## config.mk

```make
export PLATFORM = ihp-sg13g2
export DESIGN_NAME = fib_arbiter
export DESIGN_NICKNAME = d
export VERILOG_FILES = /design/src/rtl/fib_arbiter_pkg.sv /design/src/rtl/fib_arbiter_rr_pick.sv /design/src/rtl/fib_arbiter.sv
export SDC_FILE = /design/constraint.sdc
export NUM_CORES = 1
export LEC_CHECK = 0
export BUFFER_PORTS_ARGS = -buffer_cell sg13g2_buf_4
export CAP_MARGIN = 10
export CORE_AREA = 20 20 141 120
export CTS_BUF_LIST = sg13g2_buf_4 sg13g2_buf_8
export CTS_CLUSTER_SIZE = 5
export DETAILED_ROUTE_END_ITERATION = 10
export DIE_AREA = 0 0 161 140
export GPL_TIMING_DRIVEN = 0
export PLACE_DENSITY = 0.81
export SLEW_MARGIN = 30
export SYNTH_ARGS = -nofsm -noshare
export SYNTH_HDL_FRONTEND = slang
export SYNTH_SLANG_ARGS = --single-unit
export TNS_END_PERCENT = 100
```

## constraint.sdc

```tcl
create_clock -name clk -period 3.5 [get_ports clk]
set_clock_uncertainty 0.1 [all_clocks]
set_input_delay 0.35 -clock clk [delete_from_list [all_inputs] [get_ports clk]]
set_output_delay 0.35 -clock clk [all_outputs]
set_load 0.005 [all_outputs]
```

## src/rtl/fib_arbiter_pkg.sv

```systemverilog
// Shared types and defaults for the fib channel arbiter and its round-robin picker.
package fib_arbiter_pkg;

  typedef enum logic [1:0] {
    ST_IDLE   = 2'd0,
    ST_PARAM  = 2'd1,
    ST_RESULT = 2'd2
  } arb_state_e;

  localparam int DEFAULT_DATA_WIDTH = 32;
  localparam int DEFAULT_CNT_WIDTH  = 16;

  // Index width for an N-entry pointer; never zero so single-bit ports stay legal.
  function automatic int ptr_width(input int n);
    return (n > 1) ? $clog2(n) : 1;
  endfunction

endpackage

```

## src/rtl/fib_arbiter_rr_pick.sv

```systemverilog
// Cyclic first-set-bit finder: returns the first request at or after ptr, wrapping.
module rr_pick
  import fib_arbiter_pkg::*;
#(
  parameter int N  = 4,
  parameter int PW = ptr_width(N)
) (
  input  logic [N-1:0]  req,
  input  logic [PW-1:0] ptr,
  output logic [N-1:0]  pick,
  output logic          any
);

  logic [N-1:0] mask_hi;
  logic [N-1:0] req_hi;
  logic [N-1:0] low_hi;
  logic [N-1:0] low_all;

  always_comb begin
    mask_hi = '0;
    for (int i = 0; i < N; i++) begin
      mask_hi[i] = (PW'(i) >= ptr);
    end
  end

  // Prefer the lowest request at or above ptr; otherwise wrap to the lowest overall.
  assign req_hi  = req & mask_hi;
  assign low_hi  = req_hi & (~req_hi + N'(1));
  assign low_all = req & (~req + N'(1));
  assign pick    = (|req_hi) ? low_hi : low_all;
  assign any     = |req;

endmodule

```

## src/rtl/fib_arbiter.sv

```systemverilog
// Round-robin arbiter serialising whole param/result transactions from NUM_REQ
// requesters onto a single fib core; counts completed transactions.
//
//   state     | meaning
//   ----------+-----------------------------------------------------------
//   ST_IDLE   | no owner; pick next requester at or after ptr
//   ST_PARAM  | owner g's param channel is wired through to fib
//   ST_RESULT | fib result channel is wired through to owner g
module fib_arbiter
  import fib_arbiter_pkg::*;
#(
  parameter int NUM_REQ    = 4,
  parameter int DATA_WIDTH = DEFAULT_DATA_WIDTH,
  parameter int CNT_WIDTH  = DEFAULT_CNT_WIDTH
) (
  input  logic                          clk,
  input  logic                          rst,
  input  logic [NUM_REQ*DATA_WIDTH-1:0] req_param_data,
  input  logic [NUM_REQ-1:0]            req_param_en,
  output logic [NUM_REQ-1:0]            req_param_ack,
  output logic [DATA_WIDTH-1:0]         req_result_data,
  output logic [NUM_REQ-1:0]            req_result_en,
  input  logic [NUM_REQ-1:0]            req_result_ack,
  output logic [DATA_WIDTH-1:0]         fib_param_data,
  output logic                          fib_param_en,
  input  logic                          fib_param_ack,
  input  logic [DATA_WIDTH-1:0]         fib_result_data,
  input  logic                          fib_result_en,
  output logic                          fib_result_ack,
  output logic [NUM_REQ-1:0]            grant,
  output logic [CNT_WIDTH-1:0]          done_count
);

  localparam int PW = ptr_width(NUM_REQ);

  arb_state_e state;
  arb_state_e state_nxt;

  logic [PW-1:0]         g;
  logic [PW-1:0]         ptr;
  logic [PW-1:0]         g_inc;
  logic [PW-1:0]         pick_idx;
  logic [NUM_REQ-1:0]    pick_oh;
  logic                  pick_any;
  logic                  withdraw;
  logic                  param_xfer;
  logic                  result_xfer;
  logic [DATA_WIDTH-1:0] param_slice [NUM_REQ];

  rr_pick #(
    .N  (NUM_REQ),
    .PW (PW)
  ) u_rr_pick (
    .req  (req_param_en),
    .ptr  (ptr),
    .pick (pick_oh),
    .any  (pick_any)
  );

  always_comb begin
    pick_idx = '0;
    for (int i = 0; i < NUM_REQ; i++) begin
      if (pick_oh[i]) pick_idx = PW'(i);
    end
  end

  always_comb begin
    for (int i = 0; i < NUM_REQ; i++) begin
      param_slice[i] = req_param_data[i*DATA_WIDTH +: DATA_WIDTH];
    end
  end

  assign g_inc = (g == PW'(NUM_REQ - 1)) ? '0 : g + PW'(1);

  // A dropped param_en while owning the channel abandons the transaction.
  assign withdraw    = (state == ST_PARAM) && !req_param_en[g];
  assign param_xfer  = (state == ST_PARAM) && req_param_en[g] && fib_param_ack;
  assign result_xfer = (state == ST_RESULT) && fib_result_en && req_result_ack[g];

  always_ff @(posedge clk) begin
    if (rst) state <= ST_IDLE;
    else     state <= state_nxt;
  end

  always_comb begin
    state_nxt = state;
    case (state)
      ST_IDLE: begin
        if (pick_any) state_nxt = ST_PARAM;
      end
      ST_PARAM: begin
        if (withdraw)        state_nxt = ST_IDLE;
        else if (param_xfer) state_nxt = ST_RESULT;
      end
      ST_RESULT: begin
        if (result_xfer) state_nxt = ST_IDLE;
      end
      default: state_nxt = ST_IDLE;
    endcase
  end

  always_comb begin
    fib_param_en    = 1'b0;
    fib_param_data  = '0;
    req_param_ack   = '0;
    req_result_en   = '0;
    req_result_data = '0;
    fib_result_ack  = 1'b0;
    case (state)
      ST_PARAM: begin
        fib_param_en     = req_param_en[g];
        fib_param_data   = param_slice[g];
        req_param_ack[g] = fib_param_ack;
      end
      ST_RESULT: begin
        req_result_en[g] = fib_result_en;
        req_result_data  = fib_result_data;
        fib_result_ack   = req_result_ack[g];
      end
      default: ;
    endcase
  end

  // Owner, rotation pointer and completion counter.
  always_ff @(posedge clk) begin
    if (rst) begin
      g          <= '0;
      ptr        <= '0;
      grant      <= '0;
      done_count <= '0;
    end else begin
      if ((state == ST_IDLE) && pick_any) begin
        g     <= pick_idx;
        grant <= pick_oh;
      end else if (withdraw || result_xfer) begin
        grant <= '0;
        ptr   <= g_inc;
      end
      if (result_xfer) done_count <= done_count + CNT_WIDTH'(1);
    end
  end

endmodule

```

==> results of run 1 <==
[routing by layer]
metal   part of all wire (%)  track usage (%)  vias up
Metal5                     0                0        -
Metal4                   2.3            0.548        0
Metal3                    46             19.0       50
Metal2                    52             28.0     1433
Metal1                     -                -     1638
[critical path: stages (launching register included)]
cell	delay, ns
sg13g2_dfrbpq_1	0.17
sg13g2_buf_1	0.14
sg13g2_buf_2	0.15
sg13g2_buf_1	0.27
sg13g2_buf_4	0.21
sg13g2_buf_1	0.34
sg13g2_mux4_1	0.33
sg13g2_and2_1	0.09
sg13g2_buf_4	0.08
[power by group]
| part | switching (mW) | internal, mW |
|---|---|---|
| sequential | 0.00429 | 0.414 |
| clock | 0.0610 | 0.0545 |
| combinational | 0.147 | 0.292 |
| total | 0.212 | 0.760 |
[sequential cells by signal, summed over array words and instances (netlist names)]
register and count:
g 2, state 2, done_count 16, grant 4, ptr 2
[cells in the mapped netlist]
cell	instances
sg13g2_and3_1	2
sg13g2_dfrbpq_1	26
sg13g2_nand2_1	13
sg13g2_nand2b_1	10
sg13g2_xnor2_1	5
sg13g2_nor2b_1	3
sg13g2_nor3_1	8
sg13g2_mux2_1	1
sg13g2_nor2_2	1
sg13g2_nand4_1	2
sg13g2_mux4_1	34
sg13g2_nor4_1	2
sg13g2_buf_4	2
sg13g2_a221oi_1	1
sg13g2_and2_1	67
sg13g2_buf_2	3
sg13g2_buf_8	2
sg13g2_nand3_1	14
sg13g2_and4_1	1
sg13g2_a22oi_1	1
sg13g2_nor2_1	32
sg13g2_xor2_1	11
sg13g2_o21ai_1	3
sg13g2_buf_1	17
sg13g2_inv_1	7
sg13g2_a21oi_1	11
sg13g2_tiehi	1
sg13g2_a21o_1	1
[through the flow]
| step | hold slack (ns) | instance area, um2 | setup slack (ns) |
|---|---|---|---|
| 2_1_floorplan | 0.185 | 4780 | 2.05 |
| 3_5_place_dp | 0.197 | 8750 | 1.28 |
| 6_report | 0.210 | 8840 | 1.08 |
| 3_3_place_gp | 0.198 | 8620 | 1.83 |
| 4_1_cts | 0.211 | 8840 | 1.06 |
| 5_1_grt | 0.224 | 8840 | 0.965 |
[layout make-up]
class                      instances  share of cell area (%)
timing repair buffer             283                    44.9
multi-input combinational        223                    34.6
sequential                        26                    14.4
buffer                            24                    2.57
tie                               26                    2.14
clock buffer                       5                   0.821
inverter                           7                   0.431
clock inverter                     2                   0.123
[worst max-delay path by stage]
stage          start            endpoint  slack, ns  cells past startpoint
3_3_place_gp    g[0]  fib_param_data[22]       1.83                      6
3_5_place_dp    g[0]  fib_param_data[22]       1.28                      8
6_report        g[0]  fib_param_data[16]       1.08                      8
4_1_cts         g[0]  fib_param_data[22]       1.06                      8
2_1_floorplan   g[0]  fib_param_data[16]       2.05                      5
5_1_grt         g[0]  fib_param_data[16]       0.97                      8
[logic make-up (layout without fill, tap and decap cells)]
logic type                Yosys count  count (layout)  synth area share, %
muxes                              35              35                 28.5
xor gates and xnor gates           16              16                 5.05
buffers and inverters              31             321                 5.75
other                               1              26                0.158
AOI/OAI and AO/OA                  17              17                 3.59
DFF                                26              26                 27.7
and+or+nand+nor                   155             155                 29.2
==> impl_metrics.ini, run 1 <==
[sta]
drv_fanout = 0
final_setup_violating_endpoints = 0
timing.setup.tns_ns = 0
unrepaired_setup_endpoints_after_global_routing = no
min_period_ns = 2.42
slew_viol_final = 0
worst_pin_slew_ns = 0.409
timing.final.crit_share_pct = 69.2
final_hold_viol_count = 0
fmax_mhz = 413
timing.max_slew.rel_slack_pct = 83.7

[clocking]
cts.htree.levels = 2
ctsHoldBuffers = 0
cts-root-to-sink-buffers = 2
number_of_setup_buffers_added_after_cts = 0
cts_buffers = 5
clock-sinks = 26
cts_root_buf = sg13g2_buf_4
clkSlewWorstSetupHoldPaths_ns = 0.05
clock_tree_from_tritoncts = done
worst_skew_pair.late_latency_ns = 0.19
cts_resized = 0

[logic_synthesis]
synthesis.yosys.warnings = 1
synth.avg_cell_area_um2 = 16.4
yosys.cell_types.count = 28
synth_seq_area_share_pct = 27.7
synthDominantCellAreaShare_pct = 28.1
synth.ff_latch_count = 26
netlist_top_cells_area = sg13g2_mux4_1 28%, sg13g2_dfrbpq_1 28%, sg13g2_and2_1 13%
postSynthCellCount = 281
synth_top_area_cell = sg13g2_mux4_1
syn-cell-area_um2 = 4600

[floorplan]
die_w_um = 161
n_tap_cell = 0
ios = 266
die_height_um = 140
die_area_um2 = 22500
floorplan.core_area_um2 = 11400
placementRows = 25
initial_utilization_pct = 40.4

[setup_path]
worst_r2r_path_depth = 9
timing.rr.end = done_count[14]
reg2reg_setup_slack_ns = 1.82
crit_type = reg2out
required_ns = 3.05
timing.critical_path.from_type = flop
r2r-start = state[1]
critPathCaptureType = output port
critPathMaxFanout = 8
arrival_ns = 1.97

[routing]
drc = 0
drt_iter0_markers = 170
metal4RoutedLength_um = 453
wl_metal3_um = 9240
detail_route.wirelength_um = 20000
wirelength_metal2_um = 10300
drt_pass1_iterations = 4
avgViaCountPerCell = 5.24
avgRoutedWirePerCell_um = 33.6
routed-via-count = 3121
drtAntennaViolNets = 0

[worst_hold_path]
hold_class = reg2reg
holdPathStages = 2
min_delay_worst_endpoint = grant[3]
min_from = grant[3]

[global_routing]
overflow = 0
initial_antenna_violation_count = 0
grt_usage_pct = 11.6
pin_count_of_the_biggest_net_entering_global_routing = 9
number_of_global_route_vias_before_repair = 3247
grt_first_pass_wirelength_um = 27900

[layout]
drive_gt1_share_pct = 46.5
antennaDiodeCount = 0
final_cell_mix = 271 x sg13g2_buf_4, 67 x sg13g2_and2_1, 36 x sg13g2_buf_1, 34 x sg13g2_mux4_1, 32 x sg13g2_nor2_1
area_growth_syn_to_layout_pct = 92.0
mostFrequentLayoutCell = sg13g2_buf_4
multi_input_area_um2 = 3060
seqCellArea_um2 = 1270
final.fill_count = 509
post_layout_net_count = 768
finalCoreUtilization_pct = 77.6
fin_cells = 596

[pwr]
power_per_cell_area_nw_per_um2 = 110
report.power.total_mw = 0.973
worst_voltage_drop_across_the_vdd_grid_uv = 1610
p_leak_nw = 248

[flow_run]
cap_violations = 0

[placed_design]
dp_hpwl_um = 18500
gp_congestion = 0.685
io_buffers = 264
dp_cells = 589

[status]
outcome = completed
Note: power is estimated with default switching activity, not from simulation.
==> run 2, diff against run 1 <==
clock period = 2.3 ns   (was 3.5 ns; I/O delays follow)
==> run 2 against run 1 <==
Effect of this change: worst hold slack lost 0.063 ns; non-clock buffer count is the same; core utilization about the same; first-iteration DRC count rose by 0.59%; combinational power is 52% higher; die area did not move; setup slack worse by 0.91 ns; register-to-register slack got worse by 1.2 ns; wire length about the same; cell count stayed put; sequential power is 52% higher; critical path type unchanged.
==> impl_metrics.ini, run 2 (same netlist as run 1, synthesis figures left out) <==
[status]
outcome = completed

[floorplan]
n_tap_cell = 0
die_area_um2 = 22500
placementRows = 25
ios = 266
die_height_um = 140
die_w_um = 161
floorplan.core_area_um2 = 11400
initial_utilization_pct = 40.4

[setup_path]
critPathCaptureType = output port
arrival_ns = 1.80
timing.critical_path.from_type = flop
critPathMaxFanout = 8
crit_type = reg2out
worst_r2r_path_depth = 9
required_ns = 1.97

[layout]
antennaDiodeCount = 0
multi_input_area_um2 = 3060
post_layout_net_count = 768
drive_gt1_share_pct = 46.6
final.fill_count = 508
finalCoreUtilization_pct = 77.6
largest-register = done_count
seqCellArea_um2 = 1270
largestRegisters = done_count: 16 flops, grant: 4 flops
area_growth_syn_to_layout_pct = 92.0
mostFrequentLayoutCell = sg13g2_buf_4
final_cell_mix = 271 x sg13g2_buf_4, 67 x sg13g2_and2_1, 35 x sg13g2_buf_1, 34 x sg13g2_mux4_1, 32 x sg13g2_nor2_1
fin_cells = 596
largest_register_ff_count = 16

[placed_design]
io_buffers = 264
gp_congestion = 0.685
dp_worst_setup_slack_ns = 0.203
dp_hpwl_um = 18500
dp_cells = 589

[pwr]
p_leak_nw = 248
power_per_cell_area_nw_per_um2 = 168
worst_voltage_drop_across_the_vdd_grid_uv = 2450

[routing]
detail_route.wirelength_um = 20000
drtAntennaViolNets = 0
drt_pass1_iterations = 4
metal4RoutedLength_um = 453
drt_iter0_markers = 171
avgRoutedWirePerCell_um = 33.6
avgViaCountPerCell = 5.24
wl_metal3_um = 9240
wirelength_metal2_um = 10300
drc = 0
routed-via-count = 3121

[sta]
fmax_mhz = 469
unrepaired_setup_endpoints_after_global_routing = no
min_period_ns = 2.13
whs_ns = 0.147
worst_pin_slew_ns = 0.409
setup_slack_ns = 0.168
final_hold_viol_count = 0
timing.setup.tns_ns = 0
slew_viol_final = 0
final_setup_violating_endpoints = 0
drv_fanout = 0
timing.max_slew.rel_slack_pct = 83.7
timing.final.crit_share_pct = 92.7

[worst_hold_path]
hold_class = in2reg
holdPathStages = 3

[clocking]
worst_skew_pair.late_latency_ns = 0.19
cts_buffers = 5
cts.htree.levels = 2
clock_tree_from_tritoncts = done
cts_root_buf = sg13g2_buf_4
clock-sinks = 26
clkSlewWorstSetupHoldPaths_ns = 0.05
number_of_setup_buffers_added_after_cts = 0
cts-root-to-sink-buffers = 2

[flow_run]
cap_violations = 0

[global_routing]
initial_antenna_violation_count = 0
number_of_global_route_vias_before_repair = 3247
grt_first_pass_wirelength_um = 27900
overflow = 0
grt_usage_pct = 11.6
pin_count_of_the_biggest_net_entering_global_routing = 9
run 2: cell types whose count changed in the layout (fill, tap and decap cells not counted):
cell          before  now
sg13g2_buf_2       3    4
sg13g2_buf_1      36   35
run 2: final timing paths:
path | start | slack (ns) | end
worst max-delay path | g[0] | 0.17 | fib_param_data[16]
worst max register to register | state[1] | 0.62 | done_count[14]
worst min-delay path | req_param_en[0] | 0.15 | grant[0]
worst min register to register | grant[3] | 0.21 | grant[3]
run 2: power breakdown:
group	switching (mW)	internal, mW	total [mW]
registers	0.00653	0.630	0.637
clock network	0.0928	0.0830	0.176
logic	0.224	0.444	0.668
run 2: final cells by class:
class,instances,share of cell area [%]
clock inverters,2,0.123
tie cells,26,2.13
inverters,7,0.431
flip-flops and latches,26,14.4
repair buffers,283,44.9
multi-input cells,223,34.6
plain buffers,24,2.57
clock buffers,5,0.821
run 2: worst max-delay path: stages, from the launching register on:
cell,delay [ns]
sg13g2_dfrbpq_1,0.17
sg13g2_buf_1,0.14
sg13g2_buf_2,0.15
sg13g2_buf_1,0.27
sg13g2_buf_4,0.21
sg13g2_buf_2,0.22
sg13g2_mux4_1,0.29
sg13g2_and2_1,0.09
sg13g2_buf_4,0.08
run 2: metrics by stage:
| step | cell area [um2] | total power, mW |
|---|---|---|
| final | 8840 | 1.48 |
| after global routing | 8840 | 1.54 |
| after CTS | 8840 | 1.49 |
| after detailed placement | 8750 | 1.31 |
| after global placement | 8620 | 1.29 |
| after floorplan | 4780 | 0.967 |
run 2: timing repair:
| action | 4_1_cts | 5_1_grt |
|---|---|---|
| hold buffers | 0 | 0 |
| gates resized for setup | 1 | 0 |
| endpoints found under the setup margin | 4 | 0 |
run 2: metal layers:
metal | track usage, % | share of wire [%] | vias up
Metal5 | 0 | 0 | -
Metal4 | 0.548 | 2.3 | 0
Metal3 | 19.0 | 46 | 50
Metal2 | 28.0 | 52 | 1433
Metal1 | - | - | 1638
==> run 3, diff against run 2 <==
==> constraint.sdc (replaced) <==
create_clock -name clk -period 2.3 [get_ports clk]
set_clock_uncertainty 0.1 [all_clocks]
set_input_delay 0.345 -clock clk [delete_from_list [all_inputs] [get_ports clk]]
set_output_delay 0.345 -clock clk [all_outputs]
set_load 0.005 [all_outputs]
==> run 3 against run 2 <==
Effect of this change: core utilization hardly changed; first-iteration DRC count is 2.3% higher; sequential power hardly changed; sequential share of layout area hardly changed; wire length hardly changed; sequential cell count stayed put; cell count stayed put; die area stayed put; clock power hardly changed; total power hardly changed; cell area hardly changed; combinational power hardly changed; largest power group unchanged; highest routed layer unchanged.
==> impl_metrics.ini, run 3 (same netlist as run 1, synthesis figures left out) <==
[worst_hold_path]
min_delay_worst_endpoint = grant[3]
min_from = grant[3]
hold_class = reg2reg
holdPathStages = 2

[setup_path]
arrival_ns = 1.68
critPathMaxFanout = 8
reg2reg_setup_slack_ns = 0.62
crit_type = reg2out
required_ns = 1.86
r2r-start = state[1]
timing.rr.end = done_count[14]
timing.critical_path.from_type = flop
timing.critical_path.from = g[0]
critPathCaptureType = output port
worst_r2r_path_depth = 9

[placed_design]
gp_congestion = 0.685
dp_hpwl_um = 18500
io_buffers = 264
dp_cells = 589

[pwr]
p_clk_share_pct = 11.9
power.share.sequential_pct = 43.0
intPower_mw = 1.16
net-switching-power_mw = 0.324
switching_fraction_of_total_power_pct = 21.9
power_per_cell_area_nw_per_um2 = 168
worst_voltage_drop_across_the_vdd_grid_uv = 2450
p_leak_nw = 248
power_frac_comb_pct = 45.2

[sta]
timing.max_slew.rel_slack_pct = 83.6
unrepaired_setup_endpoints_after_global_routing = no
min_period_ns = 2.12
timing.final.crit_share_pct = 92.2
slew_viol_final = 0
worst_pin_slew_ns = 0.410
final_hold_viol_count = 0
drv_fanout = 0
timing.setup.tns_ns = 0
fmax_mhz = 472
final_setup_violating_endpoints = 0

[layout]
mostFrequentLayoutCell = sg13g2_buf_4
drive_gt1_share_pct = 46.8
largestRegisters = done_count: 16 flops, grant: 4 flops
area_growth_syn_to_layout_pct = 92.1
fin_cells = 596
antennaDiodeCount = 0
final_cell_mix = 271 x sg13g2_buf_4, 67 x sg13g2_and2_1, 34 x sg13g2_buf_1, 34 x sg13g2_mux4_1, 32 x sg13g2_nor2_1
largest_register_ff_count = 16
post_layout_net_count = 768
final.fill_count = 508
largest-register = done_count

[routing]
drt_iter0_markers = 175
drt_pass1_iterations = 4
drtAntennaViolNets = 0
avgRoutedWirePerCell_um = 33.6
routed-via-count = 3117
detail_route.wirelength_um = 20100
drc = 0
avgViaCountPerCell = 5.23

[floorplan]
floorplan.core_area_um2 = 11400
die_area_um2 = 22500
die_height_um = 140
ios = 266
die_w_um = 161
n_tap_cell = 0
placementRows = 25
initial_utilization_pct = 40.4

[global_routing]
global_route.usage.metal2_pct = 28.0
grt_util_metal3_pct = 19.0
grt_first_pass_wirelength_um = 27900
number_of_global_route_vias_before_repair = 3247
globalRoutemetal4Util_pct = 0.548
initial_antenna_violation_count = 0
grt_most_used_layer = Metal2
pin_count_of_the_biggest_net_entering_global_routing = 9
grt_usage_pct = 11.6
overflow = 0

[status]
outcome = completed

[clocking]
cts_root_buf = sg13g2_buf_4
cts_buffers = 5
ctsHoldBuffers = 0
cts.htree.levels = 2
number_of_setup_buffers_added_after_cts = 0
worst_skew_pair.late_latency_ns = 0.19
clock-sinks = 26
clock_tree_from_tritoncts = done
cts-root-to-sink-buffers = 2
clkSlewWorstSetupHoldPaths_ns = 0.05

[flow_run]
cap_violations = 0
run 3: changes by cell type in the layout (fill, tap and decap cells not counted):
cell          change
sg13g2_buf_1      -1
sg13g2_buf_2      +1
run 3: power by group through the flow:
stage               sequential [mW]  combinational (mW)  clock (mW)
finish                        0.637               0.669       0.176
global route                  0.636               0.705       0.198
global placement              0.644               0.641           0
CTS                           0.636               0.668       0.184
detailed placement            0.645               0.667           0
floorplan                     0.643               0.324           0
run 3: metal layers:
| metal | share of wire, % | routed length, um |
|---|---|---|
| Metal5 | 0 | 0 |
| Metal4 | 2.3 | 453 |
| Metal3 | 46 | 9230 |
| Metal2 | 52 | 10400 |
run 3: stage by stage:
| stage | hold slack (ns) | instance area (um2) | setup slack (ns) | util, % | total power, mW |
|---|---|---|---|---|---|
| finish | 0.210 | 8840 | 0.179 | 77.7 | 1.48 |
| global route | 0.224 | 8840 | 0.103 | 77.7 | 1.54 |
| CTS | 0.211 | 8840 | 0.0407 | 77.6 | 1.49 |
| detailed placement | 0.197 | 8750 | 0.0876 | 76.9 | 1.31 |
| global placement | 0.198 | 8620 | 0.639 | 75.7 | 1.29 |
| floorplan | 0.185 | 4780 | 0.855 | - | 0.967 |
run 3: layout make-up:
cell class / count / area [um2] / area share [%]
Tie cell: 26 / 189 / 2.13
Inverter: 7 / 38.1 / 0.431
Clock inverter: 2 / 10.9 / 0.123
Multi-Input combinational cell: 223 / 3060 / 34.6
Timing Repair Buffer: 283 / 3970 / 44.9
Buffer: 24 / 227 / 2.57
Clock buffer: 5 / 72.6 / 0.821
Sequential cell: 26 / 1270 / 14.4
run 3: worst max-delay path by stage:
| stage | to | slack (ns) |
|---|---|---|
| 2_1_floorplan | fib_param_data[16] | 0.85 |
| 3_3_place_gp | fib_param_data[22] | 0.64 |
| 3_5_place_dp | fib_param_data[22] | 0.09 |
| 4_1_cts | fib_param_data[22] | 0.04 |
| 5_1_grt | fib_param_data[16] | 0.10 |
| 6_report | fib_param_data[16] | 0.18 |
run 3: worst max-delay path: stages (launching register included):
cell             delay [ns]
sg13g2_dfrbpq_1        0.17
sg13g2_buf_1           0.15
sg13g2_buf_2           0.15
sg13g2_buf_2           0.19
sg13g2_buf_4           0.16
sg13g2_buf_2           0.21
sg13g2_mux4_1          0.29
sg13g2_and2_1          0.09
sg13g2_buf_4           0.08
run 3: timing repair:
| action | in CTS | in global routing |
|---|---|---|
| cloned | 0 | 0 |
| gates resized for setup | 1 | 1 |
| pin swaps | 0 | 0 |
| endpoints found under the setup margin | 8 | 8 |
